`src/rtl/runway_light_sequencer.sv`:
```
// rtl/runway_light_sequencer.sv - parametrised runway landing-light sequencer
//
// Purpose: drives NUM_LIGHTS lamps in one of four patterns (calm alternate,
// right-to-left chase, left-to-right chase, bounce), advancing one pattern
// step every STEP_DIV enabled clock cycles.
//
// Ports:
//   clk        in   system clock, rising edge
//   reset      in   synchronous active-high reset
//   mode       in   requested pattern: 00 calm, 01 r-to-l, 10 l-to-r, 11 bounce
//   enable     in   1 = run, 0 = freeze everything including the prescaler
//   out        out  lamp drive, bit 0 = rightmost lamp, 1 = on (registered)
//   cur_mode   out  pattern currently displayed (registered)
//   cycle_done out  one-cycle pulse after a pattern completes a cycle (registered)
module runway_light_sequencer #(
  parameter int NUM_LIGHTS = 8,
  parameter int STEP_DIV   = 1
) (
  input  logic                  clk,
  input  logic                  reset,
  input  logic [1:0]            mode,
  input  logic                  enable,
  output logic [NUM_LIGHTS-1:0] out,
  output logic [1:0]            cur_mode,
  output logic                  cycle_done
);

  localparam int PW = $clog2(NUM_LIGHTS);
  // STEP_DIV = 1 needs no counter bits, but keep one so the vector is legal.
  localparam int CW = (STEP_DIV > 1) ? $clog2(STEP_DIV) : 1;

  localparam logic [PW-1:0] POS_MAX = PW'(NUM_LIGHTS - 1);
  localparam logic [CW-1:0] CNT_MAX = CW'(STEP_DIV - 1);

  function automatic logic [NUM_LIGHTS-1:0] even_mask();
    logic [NUM_LIGHTS-1:0] m;
    for (int i = 0; i < NUM_LIGHTS; i++) m[i] = (i % 2 == 0);
    return m;
  endfunction

  localparam logic [NUM_LIGHTS-1:0] PHASE_A = even_mask();
  localparam logic [NUM_LIGHTS-1:0] PHASE_B = ~PHASE_A;
  localparam logic [NUM_LIGHTS-1:0] LAMP0   = NUM_LIGHTS'(1);

  typedef enum logic [1:0] {
    MODE_CALM   = 2'b00,
    MODE_R2L    = 2'b01,
    MODE_L2R    = 2'b10,
    MODE_BOUNCE = 2'b11
  } mode_e;

  mode_e                 mode_q, mode_d;
  logic                  phase_b_q, phase_b_d;
  logic [PW-1:0]         pos_q, pos_d;
  logic                  dir_down_q, dir_down_d;
  logic [CW-1:0]         cnt_q, cnt_d;
  logic [NUM_LIGHTS-1:0] out_q, out_d;
  logic                  done_q, done_d;
  logic                  step;

  assign step = enable && (cnt_q == CNT_MAX);

  // State register
  always_ff @(posedge clk) begin
    if (reset) begin
      mode_q     <= MODE_CALM;
      phase_b_q  <= 1'b0;
      pos_q      <= '0;
      dir_down_q <= 1'b0;
      cnt_q      <= '0;
      out_q      <= PHASE_A;
      done_q     <= 1'b0;
    end else begin
      mode_q     <= mode_d;
      phase_b_q  <= phase_b_d;
      pos_q      <= pos_d;
      dir_down_q <= dir_down_d;
      cnt_q      <= cnt_d;
      out_q      <= out_d;
      done_q     <= done_d;
    end
  end

  // Next-state logic
  always_comb begin
    mode_d     = mode_q;
    phase_b_d  = phase_b_q;
    pos_d      = pos_q;
    dir_down_d = dir_down_q;
    cnt_d      = cnt_q;
    done_d     = 1'b0;

    if (enable) cnt_d = step ? '0 : cnt_q + 1'b1;

    if (step) begin
      if (mode != mode_q) begin
        // A new mode only loads its start state; it does not advance.
        mode_d = mode_e'(mode);
        case (mode_e'(mode))
          MODE_CALM:   phase_b_d = 1'b0;
          MODE_R2L:    pos_d = '0;
          MODE_L2R:    pos_d = POS_MAX;
          MODE_BOUNCE: begin
            pos_d      = '0;
            dir_down_d = 1'b0;
          end
        endcase
      end else begin
        case (mode_q)
          MODE_CALM: begin
            phase_b_d = ~phase_b_q;
            done_d    = phase_b_q;
          end
          MODE_R2L: begin
            if (pos_q == POS_MAX) begin
              pos_d  = '0;
              done_d = 1'b1;
            end else begin
              pos_d = pos_q + 1'b1;
            end
          end
          MODE_L2R: begin
            if (pos_q == '0) begin
              pos_d  = POS_MAX;
              done_d = 1'b1;
            end else begin
              pos_d = pos_q - 1'b1;
            end
          end
          MODE_BOUNCE: begin
            // dir flips on the step that lands on an endpoint so each
            // endpoint lamp is shown for exactly one step.
            if (!dir_down_q) begin
              pos_d = pos_q + 1'b1;
              if (pos_q == POS_MAX - 1'b1) dir_down_d = 1'b1;
            end else begin
              pos_d = pos_q - 1'b1;
              if (pos_q == PW'(1)) begin
                dir_down_d = 1'b0;
                done_d     = 1'b1;
              end
            end
          end
        endcase
      end
    end

    out_d = (mode_d == MODE_CALM) ? (phase_b_d ? PHASE_B : PHASE_A)
                                  : (LAMP0 << pos_d);
  end

  // Outputs
  always_comb begin
    out        = out_q;
    cur_mode   = mode_q;
    cycle_done = done_q;
  end

endmodule
```
`config.mk`:
```
export PLATFORM = asap7
export DESIGN_NAME = runway_light_sequencer
export DESIGN_NICKNAME = d
export VERILOG_FILES = /design/src/rtl/runway_light_sequencer.sv
export SDC_FILE = /design/constraint.sdc
export NUM_CORES = 1
export LEC_CHECK = 0
export BUFFER_PORTS_ARGS = -buffer_cell BUFx2_ASAP7_75t_R
export CORE_UTILIZATION = 40
export CORNER = TC
export DETAILED_ROUTE_END_ITERATION = 16
export GPL_ROUTABILITY_DRIVEN = 0
export SLEW_MARGIN = 20
export SYNTH_ARGS = -nofsm -noshare
export SYNTH_HDL_FRONTEND = slang
export SYNTH_SLANG_ARGS = --single-unit
```
`constraint.sdc`:
```
# times in ps, capacitances in fF
create_clock -name clk -period 360 [get_ports clk]
set_input_delay 18 -clock clk [delete_from_list [all_inputs] [get_ports clk]]
set_output_delay 18 -clock clk [all_outputs]
set_load 2 [all_outputs]
```
# Word level (Yosys, flattened, before mapping)
# Cells that the tools add are included.
op_classes:
  add_sub_neg: 3
  mul: 0
  n_div: 0
  magnitude_cmp: 0
  eq_ne: 11
  n_shift: 1
  n_mux: 27
  n_bitwise: 3
  n_reduce_logical: 9
ops:
  columns: ["cell", "n"]
  rows:
  - ["2-to-1 mux 8 bit", 2]
  - ["2-to-1 mux 1 bit", 15]
  - ["2-to-1 mux 3 bit", 5]
  - ["case mux 3 bit (3 select lines)", 1]
  - ["== test 2 bit, second input constant", 4]
  - ["<< shifter 1 x 3 -> 8 bit, first input constant", 1]
  - ["== test 3 bit, second input constant", 2]
  - ["logical NOT 2 bit", 3]
  - ["case mux 3 bit (2 select lines)", 1]
  - ["== test 2 x 1 -> 1 bit, second input constant", 2]
  - ["2-to-1 mux 2 bit", 2]
  - ["case mux 1 bit (4 select lines)", 1]
  - ["adder 3 x 1 -> 3 bit, second input constant", 1]
  - ["== test 3 x 1 -> 1 bit, second input constant", 1]
  - ["logical NOT 3 bit", 1]
  - ["NOT 1 bit", 3]
  - ["AND reduction 3 bit", 1]
  - ["OR reduction 3 bit", 1]
  - ["subtractor 3 x 1 -> 3 bit, second input constant", 1]
  - ["inequality test 2 x 1 -> 1 bit, second input constant", 1]
  - ["inequality test 2 bit", 1]
  - ["nonzero test 2 bit", 1]
  - ["OR reduction 2 bit", 1]
  - ["adder 1 bit, second input constant", 1]
  - ["logical AND 1 bit", 1]
word_totals:
  register_bits: 17
  latch_bits: 0
  ram_bits: 0
  romBits: 0
  inputBits: 5
  output_inout_bits: 11
  wordCells: 61
  n_memories: 0

# Depth between registers and ports, before layout
# Gate-level depths: netlist (run 1).
depth:
  depth_word: 7
  ltp_mapped: 7
  mapped_depth_nobuf: 6

# Least setup slack after synthesis (run 1)
# No wires, ideal clock.
synth_path:
  path_type: "reg2reg"
  startpoint: "reg mode_q[0], in the netlist cur_mode[0]"
  endpoint: "reg out_q[7], in the netlist out[7]"
  setup_ps: 21.0
  arrival_ps: 249.7
  required_ps: 339.0
  slack_ps: 89.3
  stages_incl_launch_ff: 8
  n_path_buf: 1
  synth_period_minus_slack_ps: 270.7
  path_cell_list: "DFFHQNx1 BUFx3 AND2x2 AO21x1 AO32x1 AO21x1 OR3x1 AOI21x1"
synth_via:
  elab_chain_len: 6
  elab_cells_between_ends: 17
  cone_classes: "eq/ne: 4; shift: 1; mux: 10; reduce/logical: 2"
synth_rtl:
  columns: ["element", "line", "rtl"]
  rows:
  - ["start: declaration", "52", "mode_e mode_q, mode_d;"]
  - ["start signal: assignment", "74", "mode_q <= mode_d;"]
  - ["== test 2 bit (tied with other cells)", "109", "case (mode_q)"]
  - ["case mux 3 bit (3 select lines) / 2-to-1 mux 1 bit (equally long branches)", "109", null]
  - ["2-to-1 mux 3 bit / 2-to-1 mux 1 bit (equally long branches)", "96", "if (mode != mode_q) begin"]
  - ["2-to-1 mux 3 bit / 2-to-1 mux 1 bit (equally long branches)", "95", "if (step) begin"]
  - ["<< shifter 1 x 3 -> 8 bit / 2-to-1 mux 8 bit (equally long branches)", "149, 148", null]
  - ["2-to-1 mux 8 bit (*)", "148", "out_d = (mode_d == MODE_CALM) ? (phase_b_d ? PHASE_B : PHASE_A)"]
  - ["end signal: assignment", "79", "out_q <= out_d;"]
  - ["end: declaration", "57", "logic [NUM_LIGHTS-1:0] out_q, out_d;"]
# Mark *: on every way between the ends. The rest lies on a longest branch, timed or not.
# A chain may end at the register's enable or synchronous reset.

# Worst setup path after layout (run 1)
layout_path:
  startpoint: "reg mode_q[1], in the netlist cur_mode[1]"
  endpoint: "reg out_q[7], in the netlist out[7]"
# Same word-level chain as after synthesis.

==> flow_summary.yaml, run 1 <==
placed_design:
  port_buffers: 15
  dp_slack_ps: 50.1
  dp_hpwl_um: 210
setup_path:
  reg2reg_from: "cur_mode[1]$_SDFF_PP0_"
  rrSetupSlack_ps: 47
  end_kind: "register"
  cp-start-kind: "register"
  path_max_fanout: 10
  crit_required_ps: 393
  r2r_cells: 6
  cp_data_arrival_time_ps: 345
  reg2reg_to: "out[7]$_SDFF_PP0_"
  critPathKind: "reg2reg"
sta:
  setup_viol: 0
  clock_skew_ps: 3.11
  rsz0062_at_grt: "no"
  maxSlewViolCount: 0
  hold_viol_final: 0
  maxSlewHeadroom_pct: 60.0
  fin_tns_setup_ps: 0
  clock.fmax_ghz: 3.20
  period_minus_slack_ps: 313
  fin_ws_ps: 47.3
  period_share_pct: 86.9
  worst_pin_slew_ps: 128
final_layout:
  num_antenna_cells: 0
  fillCellCount: 201
  syn_to_final_growth_pct: 12.9
  drive_gt1_share_pct: 38.7
  mostFrequentLayoutCells: "BUFx2, INVx1, DFFHQNx1"
  nets: 148
  mostFrequentLayoutCell: "BUFx2"
power_and_ir_drop:
  power_density_nw_per_um2: 8250
  switching_power_mw: 0.0462
  internal_power_mw: 0.103
  p_leak_nw: 14.3
  swShare_pct: 30.9
  pwr-share-seq_pct: 45.5
  power.share.combinational_pct: 28.7
  peakVddDrop_v: 0.00276
  clkPwrFrac_pct: 25.8
hold_path:
  holdPathEnd: "pos_q[2]$_SDFF_PP0_"
  worstHoldStart: "reset"
  hold_depth: 3
  hp-class: "in2reg"
synthesis:
  syn-instance-count: 127
  ys_seq_elements: 17
  netlist_area_um2: 16.1
  seq_area_frac_synth_pct: 30.9
  synth.top_cells.by_area: "DFFHQNx1, OA21x2, AND3x1"
  avgSynthCellArea_um2: 0.127
  synth_top_area_share_pct: 30.9
  yosysTopAreaCell: "DFFHQNx1"
  synth.distinct_cells: 35
  ys_warn_count: 1
  synth_nets: 132
die:
  die_x_um: 8.34
  dieArea_um2: 69.5
  floorplan.rows: 23
  ios: 16
  core-area_um2: 38.9
  die_height_um: 8.34
  initial_core_util_pct: 41.3
clock_network:
  cts_sinks: 17
  cts_buffers: 3
  h-tree-depth: 1
  clock_latency_ps: 45
  clk_pin_slew_worst_paths_ps: 31
  clockBufferDepth: 2
  post_cts_resized: 0
  tritoncts: "built"
  clockRootBuffer: "BUFx2"
route:
  drc: 0
  num_vias: 1088
  drtAntennaViolNets: 0
  drt_iter0_drc: 48
  post_drt_wl_per_cell_um: 1.45
  dr.pass1.iters: 4
  vias_per_cell: 5.79
  wl_um: 272
global_routing:
  grt_use_total_pct: 5.30
  grt_max_degree: 11
  grt_pass1_wl_um: 466
  overflow: 0
  grt_pass1_vias: 1027
job:
  maxCapViolCount: 0
status:
  status: "finished, final reports clean"
-- worst max path at each step --
| stage | startpoint | end | slack (ps) | cells past startpoint |
|---|---|---|---|---|
| floorplan | cur_mode[0]$_SDFF_PP0_ | out[7]$_SDFF_PP0_ | 89 | 7 |
| global placement | cur_mode[1]$_SDFF_PP0_ | out[7]$_SDFF_PP0_ | 53 | 6 |
| detailed placement | cur_mode[1]$_SDFF_PP0_ | out[0]$_SDFF_PP1_ | 50 | 6 |
| CTS | cur_mode[1]$_SDFF_PP0_ | out[0]$_SDFF_PP1_ | 50 | 6 |
| global route | cur_mode[1]$_SDFF_PP0_ | out[0]$_SDFF_PP1_ | 39 | 6 |
| finish | cur_mode[1]$_SDFF_PP0_ | out[7]$_SDFF_PP0_ | 47 | 6 |
-- Yosys cell counts --
cell type / number
AND4x1: 3
NAND2x2: 1
INVx1: 17
AO21x1: 7
INVx8: 1
NAND3x1: 1
AND2x2: 7
BUFx4f: 2
OR3x1: 6
AND3x1: 9
AND3x4: 1
OAI21x1: 6
BUFx6f: 3
AOI21x1: 3
XOR2x1: 1
INVx3: 1
AO31x2: 1
OA211x2: 3
XNOR2x2: 1
DFFHQNx1: 17
OR5x1: 1
NOR2x1: 4
OR4x1: 3
BUFx12f: 1
AO32x1: 1
BUFx3: 1
AO21x2: 4
XOR2x2: 1
NOR3x1: 2
NAND2x1: 5
XNOR2x1: 1
OR3x2: 1
AO221x2: 1
OA21x2: 9
AO211x2: 1
-- critical path, cell delays in order (launching register included) --
cell and delay, ps:
DFFHQNx1 105, XOR2x1 45, AND3x4 39, AND4x1 16
OR3x2 46, OR3x1 35, AOI21x1 12
-- final cells by class --
| cell class | instances | area (um^2) | area share [%] |
|---|---|---|---|
| multi-input combinational | 84 | 9.13 | 50.3 |
| sequential | 17 | 4.96 | 27.3 |
| tap | 46 | 1.34 | 7.40 |
| timing repair buffer | 18 | 1.33 | 7.32 |
| inverter | 19 | 0.962 | 5.31 |
| clock buffer | 4 | 0.423 | 2.33 |
-- what timing repair did --
| action | in CTS | in global routing |
|---|---|---|
| endpoints found under the hold margin | 2 | 0 |
| setup buffers | 0 | 0 |
| hold buffers | 2 | 0 |
-- kinds of logic after synthesis --
kind of cell | after synthesis | share of synthesized area (%)
AOI/OAI and AO/OA | 36 | 25.4
DFF | 17 | 30.9
buffers and inverters | 26 | 12.3
and+or+nand+nor | 44 | 27.2
xor gates and xnor gates | 4 | 4.17
-- power by group through the flow --
stage / clock network (mW) / logic (mW) / registers [mW]
4_1_cts: 0.0392 / 0.0431 / 0.0681
5_1_grt: 0.0410 / 0.0452 / 0.0685
3_3_place_gp: 0 / 0.0425 / 0.0704
2_1_floorplan: 0 / 0.0420 / 0.0662
3_5_place_dp: 0 / 0.0427 / 0.0705
6_report: 0.0386 / 0.0429 / 0.0681
-- flip-flops by register name, indices dropped and copies added (netlist names) --
signal	flops
dir_down_q	1
cycle_done	1
cnt_q	1
out	8
phase_b_q	1
cur_mode	2
pos_q	3
-- metal layers --
layer  global-route usage (%)  up-vias  wire length (um)
M1                          -      461                 -
M2                       11.7      576               106
M3                       10.5       41               139
M4                       2.36       10                19
M5                       1.21        0                 7
M6                          0        0                 0
M7                          0        -                 0
-- metrics by stage --
stage	cells	hold WS [ps]	util, %	power (mW)	instance area (um^2)
after floorplan	127	15.4	-	0.108	16.1
after global placement	182	44.1	45.2	0.113	17.6
after detailed placement	182	44.5	45.2	0.113	17.6
after CTS	188	4.89	46.6	0.150	18.1
after global routing	188	4.20	46.6	0.155	18.1
final	188	6.01	46.6	0.150	18.1
Power figures use the tool's default switching activity.
==> run 2, diff against run 1 <==
CTS_BUF_LIST = BUFx8_ASAP7_75t_R   (was default)
clock period = 270 ps   (was 360 ps; I/O delays follow)
==> run 2 against run 1 <==
First-iteration DRC count down 77%. Maximum frequency grew 17%. Via count grew 12%. Sequential share of layout area is 3.1 points lower. Final cell count increased by 12%. Setup slack got worse by 45 ps. Clock-buffer cell count down 1. Sequential power rose by 29%. Combinational power grew 73%. Cell area rose by 13%. Non-clock buffer count up 22. Critical endpoint is now out[0]$_SDFF_PP1_. Largest power group unchanged.
==> flow_summary.yaml, run 2 (synthesis gave the netlist of run 1 again) <==
setup_path:
  cp-start-kind: "register"
  cp_data_arrival_time_ps: 302
  crit_required_ps: 304
  r2r_cells: 7
  reg2reg_from: "cur_mode[0]$_SDFF_PP0_"
  rrSetupSlack_ps: 2
  critPathKind: "reg2reg"
  reg2reg_to: "out[0]$_SDFF_PP1_"
  path_max_fanout: 9
  end_kind: "register"
placed_design:
  placedCellCount: 200
  dp_hpwl_um: 229
  port_buffers: 15
  dp_slack_ps: -3.57
route:
  wl_um: 294
  dr.pass1.iters: 2
  num_vias: 1216
  wl_m3_um: 138
  drt-m2-wl_um: 118
  drc: 0
  post_drt_wl_per_cell_um: 1.40
  vias_per_cell: 5.79
  drt_iter0_drc: 11
  drtAntennaViolNets: 0
  wl_m4_um: 23
global_routing:
  grt_use_total_pct: 5.50
  grt_pass1_wl_um: 482
  overflow: 0
  grt_pass1_vias: 1167
  grt_max_degree: 12
clock_network:
  cts_buffers: 3
  clk_pin_slew_worst_paths_ps: 16
  clock_latency_ps: 45
  clockBufferDepth: 2
  clockRootBuffer: "BUFx8"
  tritoncts: "built"
  cts_sinks: 17
  h-tree-depth: 1
die:
  floorplan.rows: 23
  die_x_um: 8.34
  dieArea_um2: 69.5
  ios: 16
  core-area_um2: 38.9
  initial_core_util_pct: 41.3
  die_height_um: 8.34
sta:
  setup_viol: 0
  clock_skew_ps: 1.95
  worst_pin_slew_ps: 60.6
  maxSlewHeadroom_pct: 81.1
  hold_viol_final: 0
  period_share_pct: 99.1
  maxSlewViolCount: 0
  clock.fmax_ghz: 3.74
  fin_ws_ps: 2.34
  rsz0062_at_grt: "yes"
  period_minus_slack_ps: 268
final_layout:
  drive_gt1_share_pct: 47.6
  syn_to_final_growth_pct: 27.6
  postLayoutCoreUtil_pct: 52.7
  stdcell_count: 210
  largest_reg_flops: 8
  mostFrequentLayoutCells: "BUFx3, INVx1, BUFx2"
  num_antenna_cells: 0
  nets: 170
  mostFrequentLayoutCell: "BUFx3"
job:
  maxCapViolCount: 0
status:
  status: "finished, final reports clean"
power_and_ir_drop:
  power_density_nw_per_um2: 11200
  p_leak_nw: 18.2
  peakVddDrop_v: 0.00322
hold_path:
  hp-class: "in2reg"
  holdPathEnd: "pos_q[2]$_SDFF_PP0_"
  worstHoldStart: "reset"
  hold_depth: 3
-- run 2: cell count changes in the layout (fill, tap and decap cells not counted), moves of 3 or more --
cell,before,now
BUFx3,1,20
BUFx6f,0,3
BUFx2,20,17
BUFx8,0,3
-- run 2: what timing repair did --
action	CTS	global route
setup buffers	0	4
resized for setup	0	1
setup endpoints to repair	0	8
hold endpoints to repair	2	0
hold buffers	2	0
-- run 2: how the worst max path moves through the flow --
stage               slack (ps)                end  depth (start not counted)                   start
floorplan                  0.5  out[5]$_SDFF_PP0_                          7  cur_mode[1]$_SDFF_PP0_
global placement            -3  out[5]$_SDFF_PP0_                          6     pos_q[2]$_SDFF_PP0_
detailed placement          -4  out[7]$_SDFF_PP0_                          6     pos_q[2]$_SDFF_PP0_
CTS                        0.9  out[7]$_SDFF_PP0_                          6     pos_q[2]$_SDFF_PP0_
global route                -4  out[0]$_SDFF_PP1_                          7  cur_mode[0]$_SDFF_PP0_
finish                       2  out[0]$_SDFF_PP1_                          7  cur_mode[0]$_SDFF_PP0_
-- run 2: layer usage --
layer,GRT usage (%),vias up,part of all wire [%]
M2,12.3,645,40
M1,-,504,-
M7,0,-,0
M3,10.5,55,47
M6,0,0,0
M4,1.45,12,7.8
M5,2.67,0,4.4
-- run 2: power breakdown --
| part | total [mW] | switching (mW) | internal, mW |
|---|---|---|---|
| logic | 0.0743 | 0.0359 | 0.0384 |
| registers | 0.0876 | 0.00401 | 0.0835 |
| clock network | 0.0678 | 0.0282 | 0.0396 |
| total | 0.230 | 0.0681 | 0.162 |
-- run 2: critical path: stages (launching register included) --
cell	delay, ps
DFFHQNx1	53
BUFx6f	25
XOR2x2	38
AND3x4	28
AND4x1	28
OR3x2	27
AND3x1	32
AO21x2	23
-- run 2: through the flow --
step	total power, mW	instance area (um^2)	hold slack [ps]	TNS [ps]
global route	0.237	20.5	3.97	-17.6
finish	0.230	20.5	1.34	0
detailed placement	0.162	19.4	38.4	-9.39
global placement	0.161	19.4	38.1	-4.96
CTS	0.229	20.1	4.83	0
floorplan	0.145	16.2	10.9	0
-- run 2: final cells by class --
type	instances	area, um^2
Tap cell	46	1.34
Timing Repair Buffer	40	3.43
Multi-Input combinational cell	84	9.19
Clock inverter	1	0.0875
Fill cell	219	18.4
Clock buffer	3	0.525
Inverter	19	0.962
Sequential cell	17	4.97
